Note: the PDK is modified. The flow below ran on IHP SG13G2 with a modified .lib file, in which the cells' delays, pin capacitances and power were randomly rescaled. The results are therefore not those of the original IHP SG13G2. The other PDK files (.lef, .gds, wire RC) are unchanged.

File: config.mk
export PLATFORM = ihp-sg13g2
export DESIGN_NAME = band_gain_interp_flat
export DESIGN_NICKNAME = d
export VERILOG_FILES = /design/src/rtl/rnn_pkg.sv /design/src/rtl/band_gain_interp_if.sv /design/src/rtl/f32_to_q15.sv /design/src/rtl/band_gain_interp.sv /design/src/flat_wrapper.sv
export SDC_FILE = /design/constraint.sdc
export NUM_CORES = 2
export LEC_CHECK = 0
export BUFFER_PORTS_ARGS = -buffer_cell sg13g2_buf_4
export CORE_UTILIZATION = 62
export DETAILED_ROUTE_END_ITERATION = 10
export GPL_TIMING_DRIVEN = 0
export LIB_FILES = /design/modified/sg13g2_stdcell_typ_1p20V_25C.lib
export PLACE_DENSITY = 0.84
export SETUP_SLACK_MARGIN = 0.02
export SLEW_MARGIN = 20
export SYNTH_ARGS = -nofsm -noshare
export SYNTH_HDL_FRONTEND = slang
export SYNTH_HIERARCHICAL = 1
export SYNTH_SLANG_ARGS = --single-unit
File: constraint.sdc
create_clock -name clk -period 17.6 [get_ports clk]
set_clock_uncertainty 0.1 [all_clocks]
set_input_delay 2.64 -clock clk [delete_from_list [all_inputs] [get_ports clk]]
set_output_delay 2.64 -clock clk [all_outputs]
set_load 0.02 [all_outputs]
File: src/rtl/rnn_pkg.sv
// Shared constants, RNNoise 5 ms band tables and FSM state type for the band-gain path.
// Edge table is in bins; reciprocal table holds round(65536/size) per band.
package rnn_pkg;

    localparam int float     = 32;
    localparam int NB_BANDS  = 22;
    localparam int FREQ_SIZE = 481;
    localparam int GW        = 16;
    localparam int Q15_ONE   = 32768;

    localparam logic [8:0] BAND_EDGE [NB_BANDS] = '{
        9'd0,   9'd4,   9'd8,   9'd12,  9'd16,  9'd20,  9'd24,  9'd28,
        9'd32,  9'd40,  9'd48,  9'd56,  9'd64,  9'd80,  9'd96,  9'd112,
        9'd136, 9'd160, 9'd192, 9'd240, 9'd312, 9'd400
    };

    // Band 21 has no upper neighbour, so its reciprocal is never used.
    localparam logic [15:0] BAND_RECIP [NB_BANDS] = '{
        16'd16384, 16'd16384, 16'd16384, 16'd16384,
        16'd16384, 16'd16384, 16'd16384, 16'd16384,
        16'd8192,  16'd8192,  16'd8192,  16'd8192,
        16'd4096,  16'd4096,  16'd4096,
        16'd2731,  16'd2731,
        16'd2048,  16'd1365,  16'd910,   16'd745,
        16'd0
    };

    typedef enum logic [1:0] {
        IDLE,
        CONV,
        STREAM
    } state_t;

endpackage

File: src/rtl/band_gain_interp_if.sv
// Frame-in / bin-out handshake bundle for band_gain_interp.
// slave is the block's view; master is the producer/consumer side.
interface band_gain_interp_if;
    import rnn_pkg::*;

    logic [NB_BANDS*float-1:0] gains;
    logic                      gains_valid;
    logic                      gains_ready;
    logic [GW-1:0]             bin_gain;
    logic [8:0]                bin_idx;
    logic                      bin_last;
    logic                      bin_valid;
    logic                      bin_ready;

    modport master (
        output gains, gains_valid, bin_ready,
        input  gains_ready, bin_gain, bin_idx, bin_last, bin_valid
    );

    modport slave (
        input  gains, gains_valid, bin_ready,
        output gains_ready, bin_gain, bin_idx, bin_last, bin_valid
    );

endinterface

File: src/rtl/f32_to_q15.sv
// Combinational float32 -> unsigned Q1.15 gain; negatives/denormals -> 0, >=1.0/inf/NaN -> 1.0.
// Finite values below 1.0 are truncated toward zero.
module f32_to_q15
    import rnn_pkg::*;
(
    input  logic [float-1:0] i_f32,
    output logic [GW-1:0]    o_q15
);

    logic        w_sign;
    logic [7:0]  w_exp;
    logic [22:0] w_mant;

    assign w_sign = i_f32[31];
    assign w_exp  = i_f32[30:23];
    assign w_mant = i_f32[22:0];

    // value = {1,mant} * 2^(exp-135); below exp 111 every bit shifts out.
    always_comb begin
        o_q15 = '0;
        if (w_sign || w_exp == 8'd0) begin
            o_q15 = '0;
        end else if (w_exp >= 8'd127) begin
            o_q15 = GW'(Q15_ONE);
        end else if (w_exp < 8'd111) begin
            o_q15 = '0;
        end else begin
            o_q15 = GW'({1'b1, w_mant} >> (8'd135 - w_exp));
        end
    end

endmodule

File: src/rtl/band_gain_interp.sv
// Converts 22 float band gains to Q1.15 and streams 481 linearly interpolated bin gains.
// First bin 22 cycles after frame acceptance, then one per cycle; output beat holds while bin_ready is low.
module band_gain_interp
    import rnn_pkg::*;
(
    input  logic              clk,
    input  logic              rst_n,
    band_gain_interp_if.slave bif,
    output logic              busy
);

    localparam logic [8:0] LAST_BIN   = 9'(FREQ_SIZE - 1);
    localparam logic [8:0] ZERO_START = BAND_EDGE[NB_BANDS-1];
    localparam logic [4:0] LAST_BAND  = 5'(NB_BANDS - 1);

    state_t                    r_state;
    logic [NB_BANDS*float-1:0] r_hold;
    logic [GW-1:0]             r_q [NB_BANDS];
    logic [4:0]                r_conv_idx;
    logic [8:0]                r_bin;
    logic [4:0]                r_band;
    logic [6:0]                r_k;
    logic                      r_bin_valid;
    logic                      r_bin_last;
    logic [GW-1:0]             r_bin_gain;
    logic [8:0]                r_bin_idx;

    logic [float-1:0]          w_word;
    logic [GW-1:0]             w_q15;
    logic [4:0]                w_band_nx;
    logic [GW-1:0]             w_qa;
    logic [GW-1:0]             w_qb;
    logic signed [16:0]        w_delta;
    logic signed [23:0]        w_delta_x;
    logic signed [23:0]        w_k_x;
    logic signed [23:0]        w_p;
    logic signed [40:0]        w_p_x;
    logic signed [40:0]        w_r_x;
    logic signed [40:0]        w_prod;
    logic signed [24:0]        w_t;
    logic signed [25:0]        w_sum;
    logic [GW-1:0]             w_gain;
    logic                      w_band_end;
    logic                      w_take;
    logic                      w_load;

    assign w_word = r_hold[{r_conv_idx, 5'd0} +: float];

    f32_to_q15 u_f32_to_q15 (
        .i_f32 (w_word),
        .o_q15 (w_q15)
    );

    // Counters always point at the next bin to load, so the product chain lands straight in the output register.
    assign w_band_nx = (r_band == LAST_BAND) ? LAST_BAND : r_band + 5'd1;
    assign w_qa      = r_q[r_band];
    assign w_qb      = r_q[w_band_nx];
    assign w_delta   = {1'b0, w_qb} - {1'b0, w_qa};
    assign w_delta_x = {{7{w_delta[16]}}, w_delta};
    assign w_k_x     = {17'd0, r_k};
    assign w_p       = w_delta_x * w_k_x;
    assign w_p_x     = {{17{w_p[23]}}, w_p};
    assign w_r_x     = {25'd0, BAND_RECIP[r_band]};
    assign w_prod    = w_p_x * w_r_x;
    assign w_t       = 25'(w_prod >>> 16);
    assign w_sum     = {10'd0, w_qa} + {w_t[24], w_t};

    always_comb begin
        w_gain = '0;
        if (r_bin >= ZERO_START || w_sum[25]) begin
            w_gain = '0;
        end else if (w_sum[24:0] > 25'(Q15_ONE)) begin
            w_gain = GW'(Q15_ONE);
        end else begin
            w_gain = w_sum[GW-1:0];
        end
    end

    assign w_band_end = ({2'b00, r_k} == BAND_EDGE[w_band_nx] - BAND_EDGE[r_band] - 9'd1);
    assign w_take     = r_bin_valid && bif.bin_ready;
    assign w_load     = (r_state == CONV && r_conv_idx == LAST_BAND) ||
                        (r_state == STREAM && w_take && !r_bin_last);

    always_ff @(posedge clk or negedge rst_n) begin
        if (!rst_n) begin
            r_state     <= IDLE;
            r_hold      <= '0;
            for (int i = 0; i < NB_BANDS; i++) r_q[i] <= '0;
            r_conv_idx  <= '0;
            r_bin       <= '0;
            r_band      <= '0;
            r_k         <= '0;
            r_bin_valid <= 1'b0;
            r_bin_last  <= 1'b0;
            r_bin_gain  <= '0;
            r_bin_idx   <= '0;
        end else begin
            case (r_state)
                IDLE: begin
                    if (bif.gains_valid) begin
                        r_hold     <= bif.gains;
                        r_conv_idx <= '0;
                        r_state    <= CONV;
                    end
                end
                CONV: begin
                    r_q[r_conv_idx] <= w_q15;
                    if (r_conv_idx == LAST_BAND) begin
                        r_conv_idx <= '0;
                        r_state    <= STREAM;
                    end else begin
                        r_conv_idx <= r_conv_idx + 5'd1;
                    end
                end
                STREAM: begin
                    if (w_take && r_bin_last) begin
                        r_state     <= IDLE;
                        r_bin_valid <= 1'b0;
                        r_bin_last  <= 1'b0;
                        r_bin       <= '0;
                        r_band      <= '0;
                        r_k         <= '0;
                    end
                end
                default: r_state <= IDLE;
            endcase

            // Entry from CONV uses q[0]/q[1], which were written many cycles earlier.
            if (w_load) begin
                r_bin_valid <= 1'b1;
                r_bin_gain  <= w_gain;
                r_bin_idx   <= r_bin;
                r_bin_last  <= (r_bin == LAST_BIN);
                r_bin       <= r_bin + 9'd1;
                if (r_bin < ZERO_START) begin
                    if (w_band_end) begin
                        r_band <= r_band + 5'd1;
                        r_k    <= '0;
                    end else begin
                        r_k    <= r_k + 7'd1;
                    end
                end
            end
        end
    end

    assign bif.gains_ready = (r_state == IDLE);
    assign bif.bin_valid   = r_bin_valid;
    assign bif.bin_last    = r_bin_last;
    assign bif.bin_gain    = r_bin_gain;
    assign bif.bin_idx     = r_bin_idx;
    assign busy            = (r_state != IDLE);

endmodule

File: src/flat_wrapper.sv
// flat-port wrapper written by rule: the top's interface ports become plain ports
module band_gain_interp_flat import rnn_pkg::*;
  (clk, rst_n, busy, bif_gains, bif_gains_valid, bif_bin_ready, bif_gains_ready, bif_bin_gain, bif_bin_idx, bif_bin_last, bif_bin_valid);
  band_gain_interp_if bif_i ();
  input  logic clk;
  input  logic rst_n;
  output logic busy;
  input wire logic [$bits(bif_i.gains)-1:0] bif_gains;
  input wire logic [$bits(bif_i.gains_valid)-1:0] bif_gains_valid;
  input wire logic [$bits(bif_i.bin_ready)-1:0] bif_bin_ready;
  output wire logic [$bits(bif_i.gains_ready)-1:0] bif_gains_ready;
  output wire logic [$bits(bif_i.bin_gain)-1:0] bif_bin_gain;
  output wire logic [$bits(bif_i.bin_idx)-1:0] bif_bin_idx;
  output wire logic [$bits(bif_i.bin_last)-1:0] bif_bin_last;
  output wire logic [$bits(bif_i.bin_valid)-1:0] bif_bin_valid;
  assign bif_i.gains = bif_gains;
  assign bif_i.gains_valid = bif_gains_valid;
  assign bif_i.bin_ready = bif_bin_ready;
  assign bif_gains_ready = bif_i.gains_ready;
  assign bif_bin_gain = bif_i.bin_gain;
  assign bif_bin_idx = bif_i.bin_idx;
  assign bif_bin_last = bif_i.bin_last;
  assign bif_bin_valid = bif_i.bin_valid;
  band_gain_interp u_core (.clk(clk), .rst_n(rst_n), .bif(bif_i), .busy(busy));
endmodule
File: ihp-sg13g2_excerpts/config.mk
# Some lines of ihp-sg13g2/config.mk
# A value set with ?= is a default, which the design's own settings replace.
export DONT_USE_CELLS += \
sg13g2_lgcp_1 \
sg13g2_sighold \
sg13g2_slgcp_1 \
sg13g2_dfrbp_2
export IO_PLACER_V ?= Metal2
export IO_PLACER_H ?= Metal3
export MIN_ROUTING_LAYER    ?= Metal2
export MAX_ROUTING_LAYER    ?= Metal5
File: ihp-sg13g2_excerpts/tech.lef
# Some lines of ihp-sg13g2/lef/sg13g2_tech.lef
LAYER Metal1
  TYPE ROUTING ;
  DIRECTION HORIZONTAL ;
  PITCH 0.42 ;
  WIDTH 0.16 ;
END Metal1
LAYER Metal2
  TYPE ROUTING ;
  DIRECTION VERTICAL ;
  PITCH 0.48 ;
  WIDTH 0.20 ;
END Metal2
LAYER Metal3
  TYPE ROUTING ;
  DIRECTION HORIZONTAL ;
  PITCH 0.42 ;
  WIDTH 0.20 ;
END Metal3
LAYER Metal4
  TYPE ROUTING ;
  DIRECTION VERTICAL ;
  PITCH 0.48 ;
  WIDTH 0.20 ;
END Metal4
LAYER Metal5
  TYPE ROUTING ;
  DIRECTION HORIZONTAL ;
  PITCH 0.42 ;
  WIDTH 0.20 ;
END Metal5
# Some lines of ihp-sg13g2/lef/sg13g2_stdcell.lef
SITE CoreSite
  CLASS CORE ;
  SIZE 0.48 BY 3.78 ;
END CoreSite
File: ihp-sg13g2_excerpts/setRC.tcl
# Some lines of ihp-sg13g2/setRC.tcl
# kohm/um and pF/um, for estimates until the routed wires are extracted.
set_layer_rc -layer Metal2 -resistance 2.53519E-03 -capacitance 1.69121E-04
set_layer_rc -layer Metal3 -resistance 1.54329E-03 -capacitance 1.82832E-04
set_layer_rc -layer Metal4 -resistance 6.31424E-04 -capacitance 1.66454E-04
set_layer_rc -layer Metal5 -resistance 6.84051E-04 -capacitance 8.57431E-05
set_wire_rc -signal -resistance 2.07259E-03 -capacitance 1.73072E-04
set_wire_rc -clock -resistance 2.48603E-03 -capacitance 1.44812E-04
File: ihp-sg13g2_excerpts/modified/cells.lib
/* Modified .lib (not the original IHP SG13G2 values) */
/* An excerpt, not the whole library; the values are the modified ones that the flow read. It holds,
   for a selection of cell families, the type with the most total area after synthesis. Some cells
   of the worst setup path after synthesis are included. Some of that path's arcs have their delay
   table, with only the index points near the path's slews and loads. Where several tables fit an
   arc's edges, the slowest sets its delay; tables that set no delay on this path are left out.
   Further tables are examples, with their first few index points only. Other cells, attributes and
   tables are omitted. */
/* /design/modified/sg13g2_stdcell_typ_1p20V_25C.lib (modified) */
library (sg13g2_stdcell_typ_1p20V_25C) {
  delay_model : table_lookup;
  capacitive_load_unit (1,pf);
  leakage_power_unit : "1pW";
  time_unit : "1ns";
  voltage_unit : "1V";
  input_threshold_pct_fall : 50;
  input_threshold_pct_rise : 50;
  nom_voltage : 1.2;
  output_threshold_pct_fall : 50;
  output_threshold_pct_rise : 50;
  slew_lower_threshold_pct_fall : 20;
  slew_lower_threshold_pct_rise : 20;
  slew_upper_threshold_pct_fall : 80;
  slew_upper_threshold_pct_rise : 80;
  power_lut_template (POWER_7x7ds1) {
    variable_1 : input_transition_time;
    variable_2 : total_output_net_capacitance;
  }
  lu_table_template (TIMING_DELAY_7x7ds1) {
    variable_1 : input_net_transition;
    variable_2 : total_output_net_capacitance;
  }
  power_lut_template (passive_POWER_7x1ds1) {
    variable_1 : input_transition_time;
  }
  cell (sg13g2_a21oi_1) {
    area : 9.072;
    cell_leakage_power : 120.201;
    pin (Y) {
      direction : "output";
      function : "!((A1*A2)+B1)";
    }
    pin (A1) {
      direction : "input";
      capacitance : 0.00265225;
    }
    pin (A2) {
      direction : "input";
      capacitance : 0.00268355;
    }
    pin (B1) {
      direction : "input";
      capacitance : 0.0025329;
    }
  }
  cell (sg13g2_a221oi_1) {
    area : 14.5152;
    pin (Y) {
      direction : "output";
      function : "!((A1*A2)+(B1*B2)+C1)";
      timing () {
        related_pin : "A1";
        timing_sense : negative_unate;
        timing_type : combinational;
        when : "(A2 * B1 * !B2 * !C1)";
        cell_rise (TIMING_DELAY_7x7ds1) {
          index_1 ("0.0186, 0.0966");
          index_2 ("0.001, 0.0234");
          values ( \
            "0.15271, 0.43951", \
            "0.193246, 0.483054" \
          );
        }
      }
    }
    pin (A1) {
      direction : "input";
      capacitance : 0.00261056;
    }
    pin (A2) {
      direction : "input";
      capacitance : 0.00264217;
    }
    pin (B1) {
      direction : "input";
      capacitance : 0.00257359;
    }
    pin (B2) {
      direction : "input";
      capacitance : 0.00265812;
    }
    pin (C1) {
      direction : "input";
      capacitance : 0.00251319;
    }
  }
  cell (sg13g2_and2_1) {
    area : 9.072;
    cell_leakage_power : 99.0792;
    pin (X) {
      direction : "output";
      function : "(A*B)";
    }
    pin (A) {
      direction : "input";
      capacitance : 0.00175437;
    }
    pin (B) {
      direction : "input";
      capacitance : 0.00174992;
    }
  }
  cell (sg13g2_and4_1) {
    area : 14.5152;
    pin (X) {
      direction : "output";
      function : "(A*B*C*D)";
      timing () {
        related_pin : "A";
        timing_sense : positive_unate;
        timing_type : combinational;
        cell_rise (TIMING_DELAY_7x7ds1) {
          index_1 ("0.0186, 0.0966");
          index_2 ("0.001, 0.0234, 0.039");
          values ( \
            "0.218463, 0.377568, 0.465059", \
            "0.276211, 0.436633, 0.523968" \
          );
        }
      }
    }
    pin (A) {
      direction : "input";
      capacitance : 0.00163514;
    }
    pin (B) {
      direction : "input";
      capacitance : 0.0017221;
    }
    pin (C) {
      direction : "input";
      capacitance : 0.00171892;
    }
    pin (D) {
      direction : "input";
      capacitance : 0.00172441;
    }
  }
  cell (sg13g2_buf_1) {
    area : 7.2576;
    cell_leakage_power : 123.555;
    pin (X) {
      direction : "output";
      function : "A";
    }
    pin (A) {
      direction : "input";
      capacitance : 0.00210495;
    }
  }
  cell (sg13g2_buf_4) {
    area : 14.5152;
    pin (X) {
      direction : "output";
      function : "A";
      timing () {
        related_pin : "A";
        timing_sense : positive_unate;
        timing_type : combinational;
        cell_rise (TIMING_DELAY_7x7ds1) {
          index_1 ("0.0186, 0.0966");
          index_2 ("0.001, 0.0936, 0.156");
          values ( \
            "0.10346, 0.213849, 0.278121", \
            "0.164341, 0.276457, 0.340395" \
          );
        }
      }
    }
    pin (A) {
      direction : "input";
      capacitance : 0.003443;
    }
  }
  cell (sg13g2_dfrbpq_1) {
    area : 48.9888;
    cell_leakage_power : 311.415;
    pin (Q) {
      direction : "output";
      function : "IQ";
      timing () {
        related_pin : "CLK";
        timing_sense : non_unate;
        timing_type : rising_edge;
        cell_fall (TIMING_DELAY_7x7ds1) {
          index_1 ("0.0186, 0.0966, 0.174");
          index_2 ("0.001, 0.0234, 0.039");
          values ( \
            "0.214456, 0.290674, 0.338786", \
            "0.266733, 0.343126, 0.391428", \
            "0.301876, 0.378229, 0.426478" \
          );
        }
      }
    }
    pin (CLK) {
      direction : "input";
      capacitance : 0.00224344;
      internal_power () {
        rise_power (passive_POWER_7x1ds1) {
          index_1 ("0.0186, 0.0966");
          values ( \
            "0.0153551, 0.0148181" \
          );
        }
      }
    }
    pin (D) {
      direction : "input";
      capacitance : 0.00114989;
    }
    pin (RESET_B) {
      direction : "input";
      capacitance : 0.00412019;
    }
    ff (IQ,IQN) {
      clear : "RESET_B'";
      clocked_on : "CLK";
      next_state : "D";
    }
  }
  cell (sg13g2_inv_1) {
    area : 5.4432;
    cell_leakage_power : 64.8933;
    pin (Y) {
      direction : "output";
      function : "!(A)";
      timing () {
        related_pin : "A";
        timing_sense : negative_unate;
        timing_type : combinational;
        cell_rise (TIMING_DELAY_7x7ds1) {
          index_1 ("0.0186, 0.0966, 0.174");
          index_2 ("0.001, 0.0234, 0.039");
          values ( \
            "0.0234438, 0.0967825, 0.146076", \
            "0.0454101, 0.145212, 0.19647", \
            "0.0563836, 0.183574, 0.24081" \
          );
        }
      }
    }
    pin (A) {
      direction : "input";
      capacitance : 0.00275275;
    }
  }
  cell (sg13g2_mux2_1) {
    area : 18.144;
    cell_leakage_power : 167.511;
    pin (X) {
      direction : "output";
      function : "(!S*A0)+(S*A1)";
      timing () {
        related_pin : "S";
        timing_sense : negative_unate;
        timing_type : combinational;
        when : "(A0 * !A1)";
        cell_fall (TIMING_DELAY_7x7ds1) {
          index_1 ("0.0186, 0.0966");
          index_2 ("0.001, 0.0234, 0.039");
          values ( \
            "0.277214, 0.409368, 0.481622", \
            "0.343984, 0.475994, 0.548492" \
          );
        }
      }
      internal_power () {
        related_pin : "S";
        rise_power (POWER_7x7ds1) {
          index_1 ("0.0186, 0.0966, 0.174");
          index_2 ("0.001, 0.0234");
          values ( \
            "0.0115275, 0.0120109", \
            "0.0114115, 0.0118703", \
            "0.0113719, 0.0117408" \
          );
        }
      }
    }
    pin (A0) {
      direction : "input";
      capacitance : 0.00280836;
    }
    pin (A1) {
      direction : "input";
      capacitance : 0.00291346;
    }
    pin (S) {
      direction : "input";
      capacitance : 0.00510081;
    }
  }
  cell (sg13g2_nand2_1) {
    area : 7.2576;
    cell_leakage_power : 90.1826;
    pin (Y) {
      direction : "output";
      function : "!(A*B)";
    }
    pin (A) {
      direction : "input";
      capacitance : 0.00210673;
    }
    pin (B) {
      direction : "input";
      capacitance : 0.00217403;
    }
  }
  cell (sg13g2_nand4_1) {
    area : 10.8864;
    pin (Y) {
      direction : "output";
      function : "!(A*B*C*D)";
      timing () {
        related_pin : "D";
        timing_sense : negative_unate;
        timing_type : combinational;
        cell_fall (TIMING_DELAY_7x7ds1) {
          index_1 ("0.0186, 0.0966, 0.174");
          index_2 ("0.001, 0.0234");
          values ( \
            "0.17006, 0.534824", \
            "0.223028, 0.594469", \
            "0.259325, 0.642544" \
          );
        }
      }
    }
    pin (A) {
      direction : "input";
      capacitance : 0.00209585;
    }
    pin (B) {
      direction : "input";
      capacitance : 0.00219755;
    }
    pin (C) {
      direction : "input";
      capacitance : 0.00221122;
    }
    pin (D) {
      direction : "input";
      capacitance : 0.00218952;
    }
  }
  cell (sg13g2_nor2_1) {
    area : 7.2576;
    cell_leakage_power : 79.6066;
    pin (Y) {
      direction : "output";
      function : "!(A+B)";
      timing () {
        related_pin : "A";
        timing_sense : negative_unate;
        timing_type : combinational;
        cell_rise (TIMING_DELAY_7x7ds1) {
          index_1 ("0.0186, 0.0966");
          index_2 ("0.001, 0.0234");
          values ( \
            "0.0478206, 0.197125", \
            "0.0747961, 0.232606" \
          );
        }
      }
    }
    pin (A) {
      direction : "input";
      capacitance : 0.00282783;
    }
    pin (B) {
      direction : "input";
      capacitance : 0.00271473;
    }
  }
  cell (sg13g2_o21ai_1) {
    area : 9.072;
    cell_leakage_power : 115.242;
    pin (Y) {
      direction : "output";
      function : "!((A1+A2)*B1)";
      timing () {
        related_pin : "A1";
        timing_sense : negative_unate;
        timing_type : combinational;
        cell_rise (TIMING_DELAY_7x7ds1) {
          index_1 ("0.0186, 0.0966");
          index_2 ("0.001, 0.0234");
          values ( \
            "0.0715204, 0.239281", \
            "0.102023, 0.273954" \
          );
        }
      }
    }
    pin (A1) {
      direction : "input";
      capacitance : 0.00229265;
    }
    pin (A2) {
      direction : "input";
      capacitance : 0.00227161;
    }
    pin (B1) {
      direction : "input";
      capacitance : 0.00218255;
    }
  }
  cell (sg13g2_or2_1) {
    area : 9.072;
    cell_leakage_power : 111.448;
    pin (X) {
      direction : "output";
      function : "(A+B)";
      timing () {
        related_pin : "A";
        timing_sense : positive_unate;
        timing_type : combinational;
        cell_rise (TIMING_DELAY_7x7ds1) {
          index_1 ("0.0186, 0.0966, 0.174");
          index_2 ("0.001, 0.0234");
          values ( \
            "0.0653854, 0.141916", \
            "0.108495, 0.185632", \
            "0.136297, 0.214442" \
          );
        }
      }
    }
    pin (A) {
      direction : "input";
      capacitance : 0.00195031;
    }
    pin (B) {
      direction : "input";
      capacitance : 0.00181472;
    }
  }
  cell (sg13g2_xnor2_1) {
    area : 14.5152;
    cell_leakage_power : 192.819;
    pin (Y) {
      direction : "output";
      function : "!(A^B)";
      timing () {
        related_pin : "A";
        timing_sense : non_unate;
        timing_type : combinational;
        cell_rise (TIMING_DELAY_7x7ds1) {
          index_1 ("0.0186, 0.0966");
          index_2 ("0.001, 0.0234");
          values ( \
            "0.0641874, 0.21997", \
            "0.0966866, 0.257928" \
          );
        }
      }
      internal_power () {
        related_pin : "B";
        rise_power (POWER_7x7ds1) {
          index_1 ("0.0186, 0.0966");
          index_2 ("0.001, 0.0234");
          values ( \
            "0.0125684, 0.0125161", \
            "0.0120356, 0.0122847" \
          );
        }
      }
    }
    pin (A) {
      direction : "input";
      capacitance : 0.00466609;
    }
    pin (B) {
      direction : "input";
      capacitance : 0.0042233;
    }
  }
}
(results with the modified .lib)
# ---- Word level (Yosys, flattened, before mapping)
# Memory sizes are Yosys's and may differ from the RTL's.
# Index checks and enable logic that the tools add are counted.
dict set report totals {
  memories 3
  rom_bits 1088
  output_inout_bits 29
  regBits 1111
  input_bits 708
}
dict set report op_classes {
  shift 2
  eq_ne 9
  n_reduce_logical 20
  mul 2
  add_sub_neg 9
  muxes 45
  bitwise 3
  order_cmp 9
}
# memory words word_bits rd rd_clocked_by_memory_dff wr line
set memory_table {}
lappend memory_table {{(no name shown)} 32 16 1 0 0 band_gain_interp.sv:63} ;# assign w_r_x = {25'd0, BAND_RECIP[r_band]};
lappend memory_table {{(no name shown)} 32 9 1 0 0 band_gain_interp.sv:79} ;# assign w_band_end = ({2'b00, r_k} == BAND_EDGE[w_band_nx] - BAND_EDGE[r_band] - 9'd1);
lappend memory_table {{(no name shown)} 32 9 1 0 0 band_gain_interp.sv:79}
# cell count
set op_table {}
lappend op_table {{704-bit by 11-bit variable part select with 32-bit output} 1}
lappend op_table {{352-bit bitwise mux} 1}
lappend op_table {{16-bit two-way mux} 12}
lappend op_table {{16-bit binary-select mux with 5-bit select} 2}
lappend op_table {{16-bit demux with 5-bit select} 1}
lappend op_table {{9-bit two-way mux} 7}
lappend op_table {{24-bit by 17-bit multiplier with 41-bit output} 1}
lappend op_table {{5-bit two-way mux} 8}
lappend op_table {{7-bit two-way mux} 5}
lappend op_table {{17-bit by 25-bit adder with 26-bit output} 1}
lappend op_table {{25-bit by 16-bit > comparator with 1-bit output (second input constant)} 1}
lappend op_table {{17-bit by 8-bit multiplier with 24-bit output} 1}
lappend op_table {{24-bit by 8-bit >> shifter with 16-bit output} 1}
lappend op_table {{6-bit greater-or-equal comparator (second input constant)} 3}
lappend op_table {{5-bit NOT with 6-bit output} 3}
lappend op_table {{16-bit by 16-bit subtractor with 17-bit output} 1}
lappend op_table {{5-bit by 1-bit adder with 5-bit output (second input constant)} 2}
lappend op_table {{5-bit == test (second input constant)} 2}
lappend op_table {{5-bit one-hot mux with 2 select lines} 1}
lappend op_table {{9-bit by 1-bit adder with 9-bit output (second input constant)} 1}
lappend op_table {{7-bit by 9-bit == test with 1-bit output} 1}
lappend op_table {{9-bit == test (second input constant)} 1}
lappend op_table {{9-bit greater-or-equal comparator (second input constant)} 1}
lappend op_table {{9-bit < comparator (second input constant)} 1}
lappend op_table {{other kinds (21)} 40}

# ---- Logic depth before layout (Yosys ltp)
dict set report logic_depth {
  depth_word 13
  ltp_mapped 93
}

# ---- Modules after synthesis
# Netlist, hierarchy kept.
# module seq_area_each_um2 cells_each n_inst area_each_um2
set modules_own_cells {}
lappend modules_own_cells {band_gain_interp 54426.6 8507 1 145875.5}
lappend modules_own_cells {f32_to_q15 0.0 166 1 2294.9}

# ---- Worst setup path after synthesis
# OpenSTA, ideal clock, no wires.
dict set report synth_path {
  path_type {register -> register}
  start {register u_core.r_band[3]}
  end {register u_core.r_bin_gain[11] (netlist: u_core/bif.bin_gain[11])}
  setup_ps 182
  stages_incl_launch_ff 88
  required_time_ps 17318
  setup_slack_ps 3327
  path_buffers 32
  period_less_slack_ps 14273
  arrival_time_ps 13991
  path_cell_list {dfrbpq_1 -> buf_8 -> nand2b_2 -> buf_8 -> o21ai_1 -> buf_4 -> mux2_1 -> a221oi_1 -> nand4_1 -> buf_4 -> nand2b_1 -> buf_4 -> and3_1 -> buf_4 -> a221oi_1 -> buf_2 -> buf_16 -> mux2_2 -> [... 52 more ...] -> buf_8 -> a21oi_2 -> o21ai_1 -> nand3_1 -> a21oi_2 -> o21ai_1 -> buf_4 -> a21o_2 -> nand2b_1 -> a21o_1 -> a221oi_1 -> buf_2 -> and4_1 -> buf_2 -> a21oi_2 -> buf_8 -> buf_16 -> o21ai_1}
}
dict set report synth_via {
  elab_chain_cells 13
  word_cells_on_any_way 22
  classes_between {add/sub: 3; mul: 2; order compare: 1; eq/ne: 1; mux: 11; bitwise: 2; reduce/logical: 1; memory: 1}
}
# item line
set synth_rtl {}
lappend synth_rtl {{start, declared} band_gain_interp.sv:21} ;# logic [4:0] r_band;
lappend synth_rtl {{start signal, assigned} band_gain_interp.sv:137} ;# r_band <= r_band + 5'd1;
lappend synth_rtl {{5-bit by 1-bit adder with 5-bit output / 5-bit == test (equally long branches)} band_gain_interp.sv:55} ;# assign w_band_nx = (r_band == LAST_BAND) ? LAST_BAND : r_band + 5'd1;
lappend synth_rtl {{5-bit two-way mux} band_gain_interp.sv:55}
lappend synth_rtl {{5-bit NOT with 6-bit output (not written as such)} band_gain_interp.sv:57} ;# assign w_qb = r_q[w_band_nx];
lappend synth_rtl {{16-bit binary-select mux with 5-bit select} band_gain_interp.sv:57}
lappend synth_rtl {{16-bit two-way mux (not written as such) (2 in series)} band_gain_interp.sv:57}
lappend synth_rtl {{16-bit by 16-bit subtractor with 17-bit output} band_gain_interp.sv:58} ;# assign w_delta = {1'b0, w_qb} - {1'b0, w_qa};
lappend synth_rtl {{17-bit by 8-bit multiplier with 24-bit output} band_gain_interp.sv:61} ;# assign w_p = w_delta_x * w_k_x;
lappend synth_rtl {{24-bit by 17-bit multiplier with 41-bit output} band_gain_interp.sv:64} ;# assign w_prod = w_p_x * w_r_x;
lappend synth_rtl {{17-bit by 25-bit adder with 26-bit output (*)} band_gain_interp.sv:66} ;# assign w_sum = {10'd0, w_qa} + {w_t[24], w_t};
lappend synth_rtl {{25-bit by 16-bit > comparator with 1-bit output} band_gain_interp.sv:72} ;# end else if (w_sum[24:0] > 25'(Q15_ONE)) begin
lappend synth_rtl {{16-bit two-way mux} band_gain_interp.sv:72}
lappend synth_rtl {{16-bit two-way mux (*)} band_gain_interp.sv:70} ;# if (r_bin >= ZERO_START || w_sum[25]) begin
lappend synth_rtl {{end signal, assigned} band_gain_interp.sv:131} ;# r_bin_gain <= w_gain;
lappend synth_rtl {{end, declared} band_gain_interp.sv:25} ;# logic [GW-1:0] r_bin_gain;
# Every way passes the cells marked *; elsewhere a longest branch is shown, timed or not. The select of a mux whose other input is x is not followed.
# A chain may end at the register's enable or synchronous reset.

# ---- Final worst setup path
dict set report layout_path {
  start {register u_core.r_band[1]}
  end {register u_core.r_bin_gain[14] (netlist: u_core/bif.bin_gain[14])}
}
# Same word-level chain as after synthesis.

# ---- Cells and area after synthesis, for the excerpt's cell types
# cell_type count total_area_um2
set synth_cells_by_type {}
lappend synth_cells_by_type {dfrbpq_1 1111 54426.6}
lappend synth_cells_by_type {mux2_1 1292 23442.0}
lappend synth_cells_by_type {xnor2_1 495 7185.0}
lappend synth_cells_by_type {buf_1 738 5356.1}
lappend synth_cells_by_type {o21ai_1 583 5289.0}
lappend synth_cells_by_type {nand2_1 584 4238.4}
lappend synth_cells_by_type {nor2_1 491 3563.5}
lappend synth_cells_by_type {a21oi_1 355 3220.6}
lappend synth_cells_by_type {buf_4 205 2975.6}
lappend synth_cells_by_type {a221oi_1 148 2148.2}
lappend synth_cells_by_type {and2_1 179 1623.9}
lappend synth_cells_by_type {nand4_1 110 1197.5}
lappend synth_cells_by_type {inv_1 175 952.6}
lappend synth_cells_by_type {or2_1 103 934.4}
lappend synth_cells_by_type {and4_1 31 450.0}
lappend synth_cells_by_type {{other types (31)} 2073 31167.0}
lappend synth_cells_by_type {{all cells} 8673 148170.4}

# ---- Worst setup path after synthesis, arc by arc
# OpenSTA, ideal clock, no wires.
dict set report synth_launch {
  path_type {register -> register}
  launch_clock_arrival_ns 0.0000
}
# cell_type arc edge_in_out input_transition_ns fanout output_load_pF cell_delay_ns
set synth_arcs {}
lappend synth_arcs {dfrbpq_1 {CLK -> Q} {rise -> fall} 0.0000 1 0.0078 0.2252}
lappend synth_arcs {buf_8 {A -> X} {fall -> fall} 0.0474 8 0.0242 0.1240}
lappend synth_arcs {nand2b_2 {A_N -> Y} {fall -> fall} 0.0373 1 0.0078 0.2233}
lappend synth_arcs {buf_8 {A -> X} {fall -> fall} 0.0812 8 0.0245 0.1478}
lappend synth_arcs {o21ai_1 {A1 -> Y} {fall -> rise} 0.0391 1 0.0036 0.0991}
lappend synth_arcs {buf_4 {A -> X} {rise -> rise} 0.0800 9 0.0485 0.2088}
lappend synth_arcs {mux2_1 {S -> X} {rise -> fall} 0.0960 1 0.0026 0.3529}
lappend synth_arcs {a221oi_1 {A2 -> Y} {fall -> rise} 0.0696 1 0.0023 0.2143}
lappend synth_arcs {nand4_1 {D -> Y} {rise -> fall} 0.1466 1 0.0033 0.2854}
lappend synth_arcs {buf_4 {A -> X} {fall -> fall} 0.1684 5 0.0196 0.1989}
lappend synth_arcs {nand2b_1 {A_N -> Y} {fall -> fall} 0.0520 1 0.0033 0.1769}
lappend synth_arcs {buf_4 {A -> X} {fall -> fall} 0.0794 4 0.0087 0.1416}
lappend synth_arcs {{[... 64 more ...]} -- -- -- -- -- --}
lappend synth_arcs {buf_4 {A -> X} {fall -> fall} 0.0500 3 0.0078 0.1201}
lappend synth_arcs {a21o_2 {A2 -> X} {fall -> fall} 0.0328 2 0.0062 0.2008}
lappend synth_arcs {nand2b_1 {A_N -> Y} {fall -> fall} 0.0514 1 0.0024 0.1688}
lappend synth_arcs {a21o_1 {A2 -> X} {fall -> fall} 0.0670 1 0.0026 0.1783}
lappend synth_arcs {a221oi_1 {A1 -> Y} {fall -> rise} 0.0389 1 0.0025 0.1822}
lappend synth_arcs {buf_2 {A -> X} {rise -> rise} 0.1457 3 0.0064 0.1715}
lappend synth_arcs {and4_1 {A -> X} {rise -> rise} 0.0455 1 0.0025 0.2489}
lappend synth_arcs {buf_2 {A -> X} {rise -> rise} 0.0741 2 0.0078 0.1362}
lappend synth_arcs {a21oi_2 {A2 -> Y} {rise -> fall} 0.0445 1 0.0078 0.0929}
lappend synth_arcs {buf_8 {A -> X} {fall -> fall} 0.0790 6 0.0267 0.1475}
lappend synth_arcs {buf_16 {A -> X} {fall -> fall} 0.0402 10 0.0223 0.1127}
lappend synth_arcs {o21ai_1 {A1 -> Y} {fall -> rise} 0.0306 1 0.0011 0.0773}
dict set report synth_capture {
  arrival_time_ns 13.9907
  required_time_ns 17.3178
  setup_slack_ns 3.3271
}

(results with the modified .lib)
==> metrics.txt <==
area delta synth->final 18.8%; IO Count approximately 740; ranking of synthesized cells by area dfrbpq_1, mux2_1, mux4_1; tapcell count 0; dpl cells 10,100; top-area cell type share of the netlist area a little under two fifths; YS warnings 5; Skew-Pair Late Insertion Delay around 700 ps; crit end category register; Setup WS post-layout 350 ps; GR Util All Layers 23.3%; area leader, netlist dfrbpq_1; Vias 83,400; crit path launch type register; Die Area 274,000 µm²; max-fanout violation count 1; Worst EP arrival 17,600 ps; fin cells 10,400; Critical Path Max Stage Delay around 730 ps; failing checks max-fanout violations; Worst Tran Pin Value 1120 ps; Power Density 78.8 nW/µm²; vias per inst 7.98; Rows about 130; final setup vio count 0; DR DRC count 0; drt wl/cell 49.7 µm; initial antenna violation count 3; # hold bufs at CTS 0; CTS buffer count 188; Die X roughly 520 µm; global route overflow 0; register clock-pin slew on the reported worst setup and hold paths ~40 ps; dominant synthesized flop cell dfrbpq_1; port bufs 736; Distinct cells, synth 46; Worst Hold Class register to register; 1st-pass router iterations 7; Slew Viols, Final 0; number of global-route vias before repair 76,200; Slew headroom between 50% and 60%; Most Frequent Cell on Critical Path a221oi_1; kind of critical path register to register; Peak VDD IR 3670 µV; initial drt markers 10,400; Final Util 74.5%; max_cap viols 0; first-pass GRT wire length 705,000 µm; Final nets 11,100; outcome finished, violations left; core area approximately 240,000 µm²; setup TNS 0 ps; Initial Util 62.7%; maximum clock path buffer count 4; Final Hold Vio Count 0; Multi-input gate area 79,000 µm²; Final period util 98.0%; clk sink count 1,111; Setup WS pre-CTS -5570 ps; Syn Nets 9,381; cells after synthesis 8,673; DP HPWL 400,000 µm; Fillers 8,884; leakage power 5950 nW; slowest stage cell, crit path nand4_1; largest net degree at the start of global routing 17; f_max 58.0 MHz; flip-flop and latch count after synthesis 1,111; Syn Area/Cell 17.1 µm²; final wirelength 519,000 µm; CTS tree built; Reg area 54,400 µm²; Clock Root Buffer buf_16; WP data required 17,950 ps; CP Max Fanout 8; Power Total 13.9 mW; H-Tree Depth 5; minimum clock period approximately 17,000 ps; Syn Std Cell Area 148,000 µm²; Routed Antenna Nets 0; routability congestion estimate approximately 0.65; layout cell share with drive strength beyond 1 approximately 17%; die height 524 µm; sequential-to-total area share from yosys stat between 30% and 40%
==> layout make-up <==
class	count	share of cell area (%)
antenna	3	0.00928
buffer	1276	7.98
clock buffer	200	5.13
inverter	185	0.585
multi-input combinational	6071	44.8
sequential	1111	30.9
timing repair buffer	1599	10.5
==> critical path: cells and delay by family (launching register included) <==
family                    cells  cell delay (ps)
buffers and inverters        29             5300
and+or+nand+nor              21             4730
AOI/OAI and AO/OA            24             4330
xor gates and xnor gates      5             1210
muxes                         3             1020
DFF                           1              280
==> placed cells by master (no fill, tap or decap), drive strengths merged, types with 143 or more instances in the layout <==
| cell | n |
|---|---|
| buf | 3075 |
| mux2 | 1295 |
| dfrbpq | 1111 |
| nand2 | 606 |
| o21ai | 583 |
| xnor2 | 495 |
| nor2 | 495 |
| a21oi | 374 |
| a22oi | 259 |
| mux4 | 237 |
| nand3 | 204 |
| xor2 | 185 |
| inv | 185 |
| and2 | 181 |
| a21o | 168 |
| a221oi | 148 |
| nor3 | 143 |
==> final timing paths <==
| path | start | to | slack [ps] | cells after the start |
|---|---|---|---|---|
| worst max-delay path | u_core/r_band[1] | u_core/bif.bin_gain[14] | 350 | 82 |
| worst min-delay path | u_core/bif.bin_idx[0] | u_core/bif.bin_idx[0] | 310 | 2 |
| worst max register to register | u_core/r_band[1] | u_core/bif.bin_gain[14] | 350 | 82 |
| worst min register to register | u_core/bif.bin_idx[0] | u_core/bif.bin_idx[0] | 310 | 2 |
| max in group asynchronous | rst_n | u_core/r_hold[131] | 11760 | 8 |
| min in group asynchronous | rst_n | u_core/r_k[6] | 3450 | 3 |
==> flip-flops by register name (all words and copies together), names as in the netlist <==
name	count
u_core/r_hold	704
u_core/r_conv_idx	5
u_core/r_state	2
u_core/r_q	352
u_core/bif.bin_valid	1
u_core/bif.bin_gain	16
u_core/bif.bin_last	1
u_core/r_band	5
u_core/r_bin	9
u_core/r_k	7
u_core/bif.bin_idx	9
==> power by group <==
part           total, mW  switching (mW)  internal [mW]
Clock               2.94           0.804           2.13
Combinational       6.15            2.83           3.32
Sequential          4.79         0.00823           4.78
==> cell families (layout without fill, tap and decap cells) <==
logic type	Yosys count	in the layout	share of synthesized area, %
other	0	3	0
buffers and inverters	1491	3260	10.2
xor gates and xnor gates	680	680	6.66
muxes	1532	1532	22.0
AOI/OAI and AO/OA	1532	1532	10.7
DFF	1111	1111	36.7
and+or+nand+nor	2327	2327	13.7
==> through the flow <==
stage | hold WS, ps | instance area [µm²]
CTS | 301 | 174000
floorplan | 271 | 148000
global route | 337 | 176000
detailed placement | 284 | 164000
global placement | 290 | 159000
finish | 307 | 176000
==> Yosys cell counts (5+ instances only) <==
library cell  count
nor4_2            5
a21oi_1         355
inv_2             9
and2_1          179
buf_2           218
and3_1           40
and3_2            7
xnor2_1         495
nor2b_1         115
inv_1           175
o21ai_1         583
nor3_2            5
mux4_1          237
buf_4           205
nand2_2          22
or2_1           103
or3_1            33
nor3_1          138
a221oi_1        148
buf_8           128
nor2_1          491
nand3b_1         31
nand4_1         110
xor2_1          185
nand3_1         204
a22oi_1         259
mux2_1         1292
buf_1           738
or4_1            18
a21oi_2          19
nand2b_1        135
a21o_1          165
and4_1           31
dfrbpq_1       1111
nor4_1           61
buf_16           17
nand2_1         584
==> routing by layer <==
| layer | wire length (µm) | GRT usage (%) | part of all wire (%) | vias to the layer above |
|---|---|---|---|---|
| Metal2 | 205000 | 51.7 | 39 | 39400 |
| Metal1 | - | - | - | 34800 |
| Metal5 | 7730 | 0.636 | 1.5 | - |
| Metal3 | 211000 | 34.5 | 41 | 8515 |
| Metal4 | 95700 | 8.66 | 18 | 645 |
==> repair_timing <==
action,in CTS,in global routing
pin swaps,57,195
endpoints found under the hold margin,0,0
endpoints found under the setup margin,16,16
setup buffers,72,137
resized for setup,208,197
cloned,0,0
Note: power is estimated with default switching activity, not from simulation.
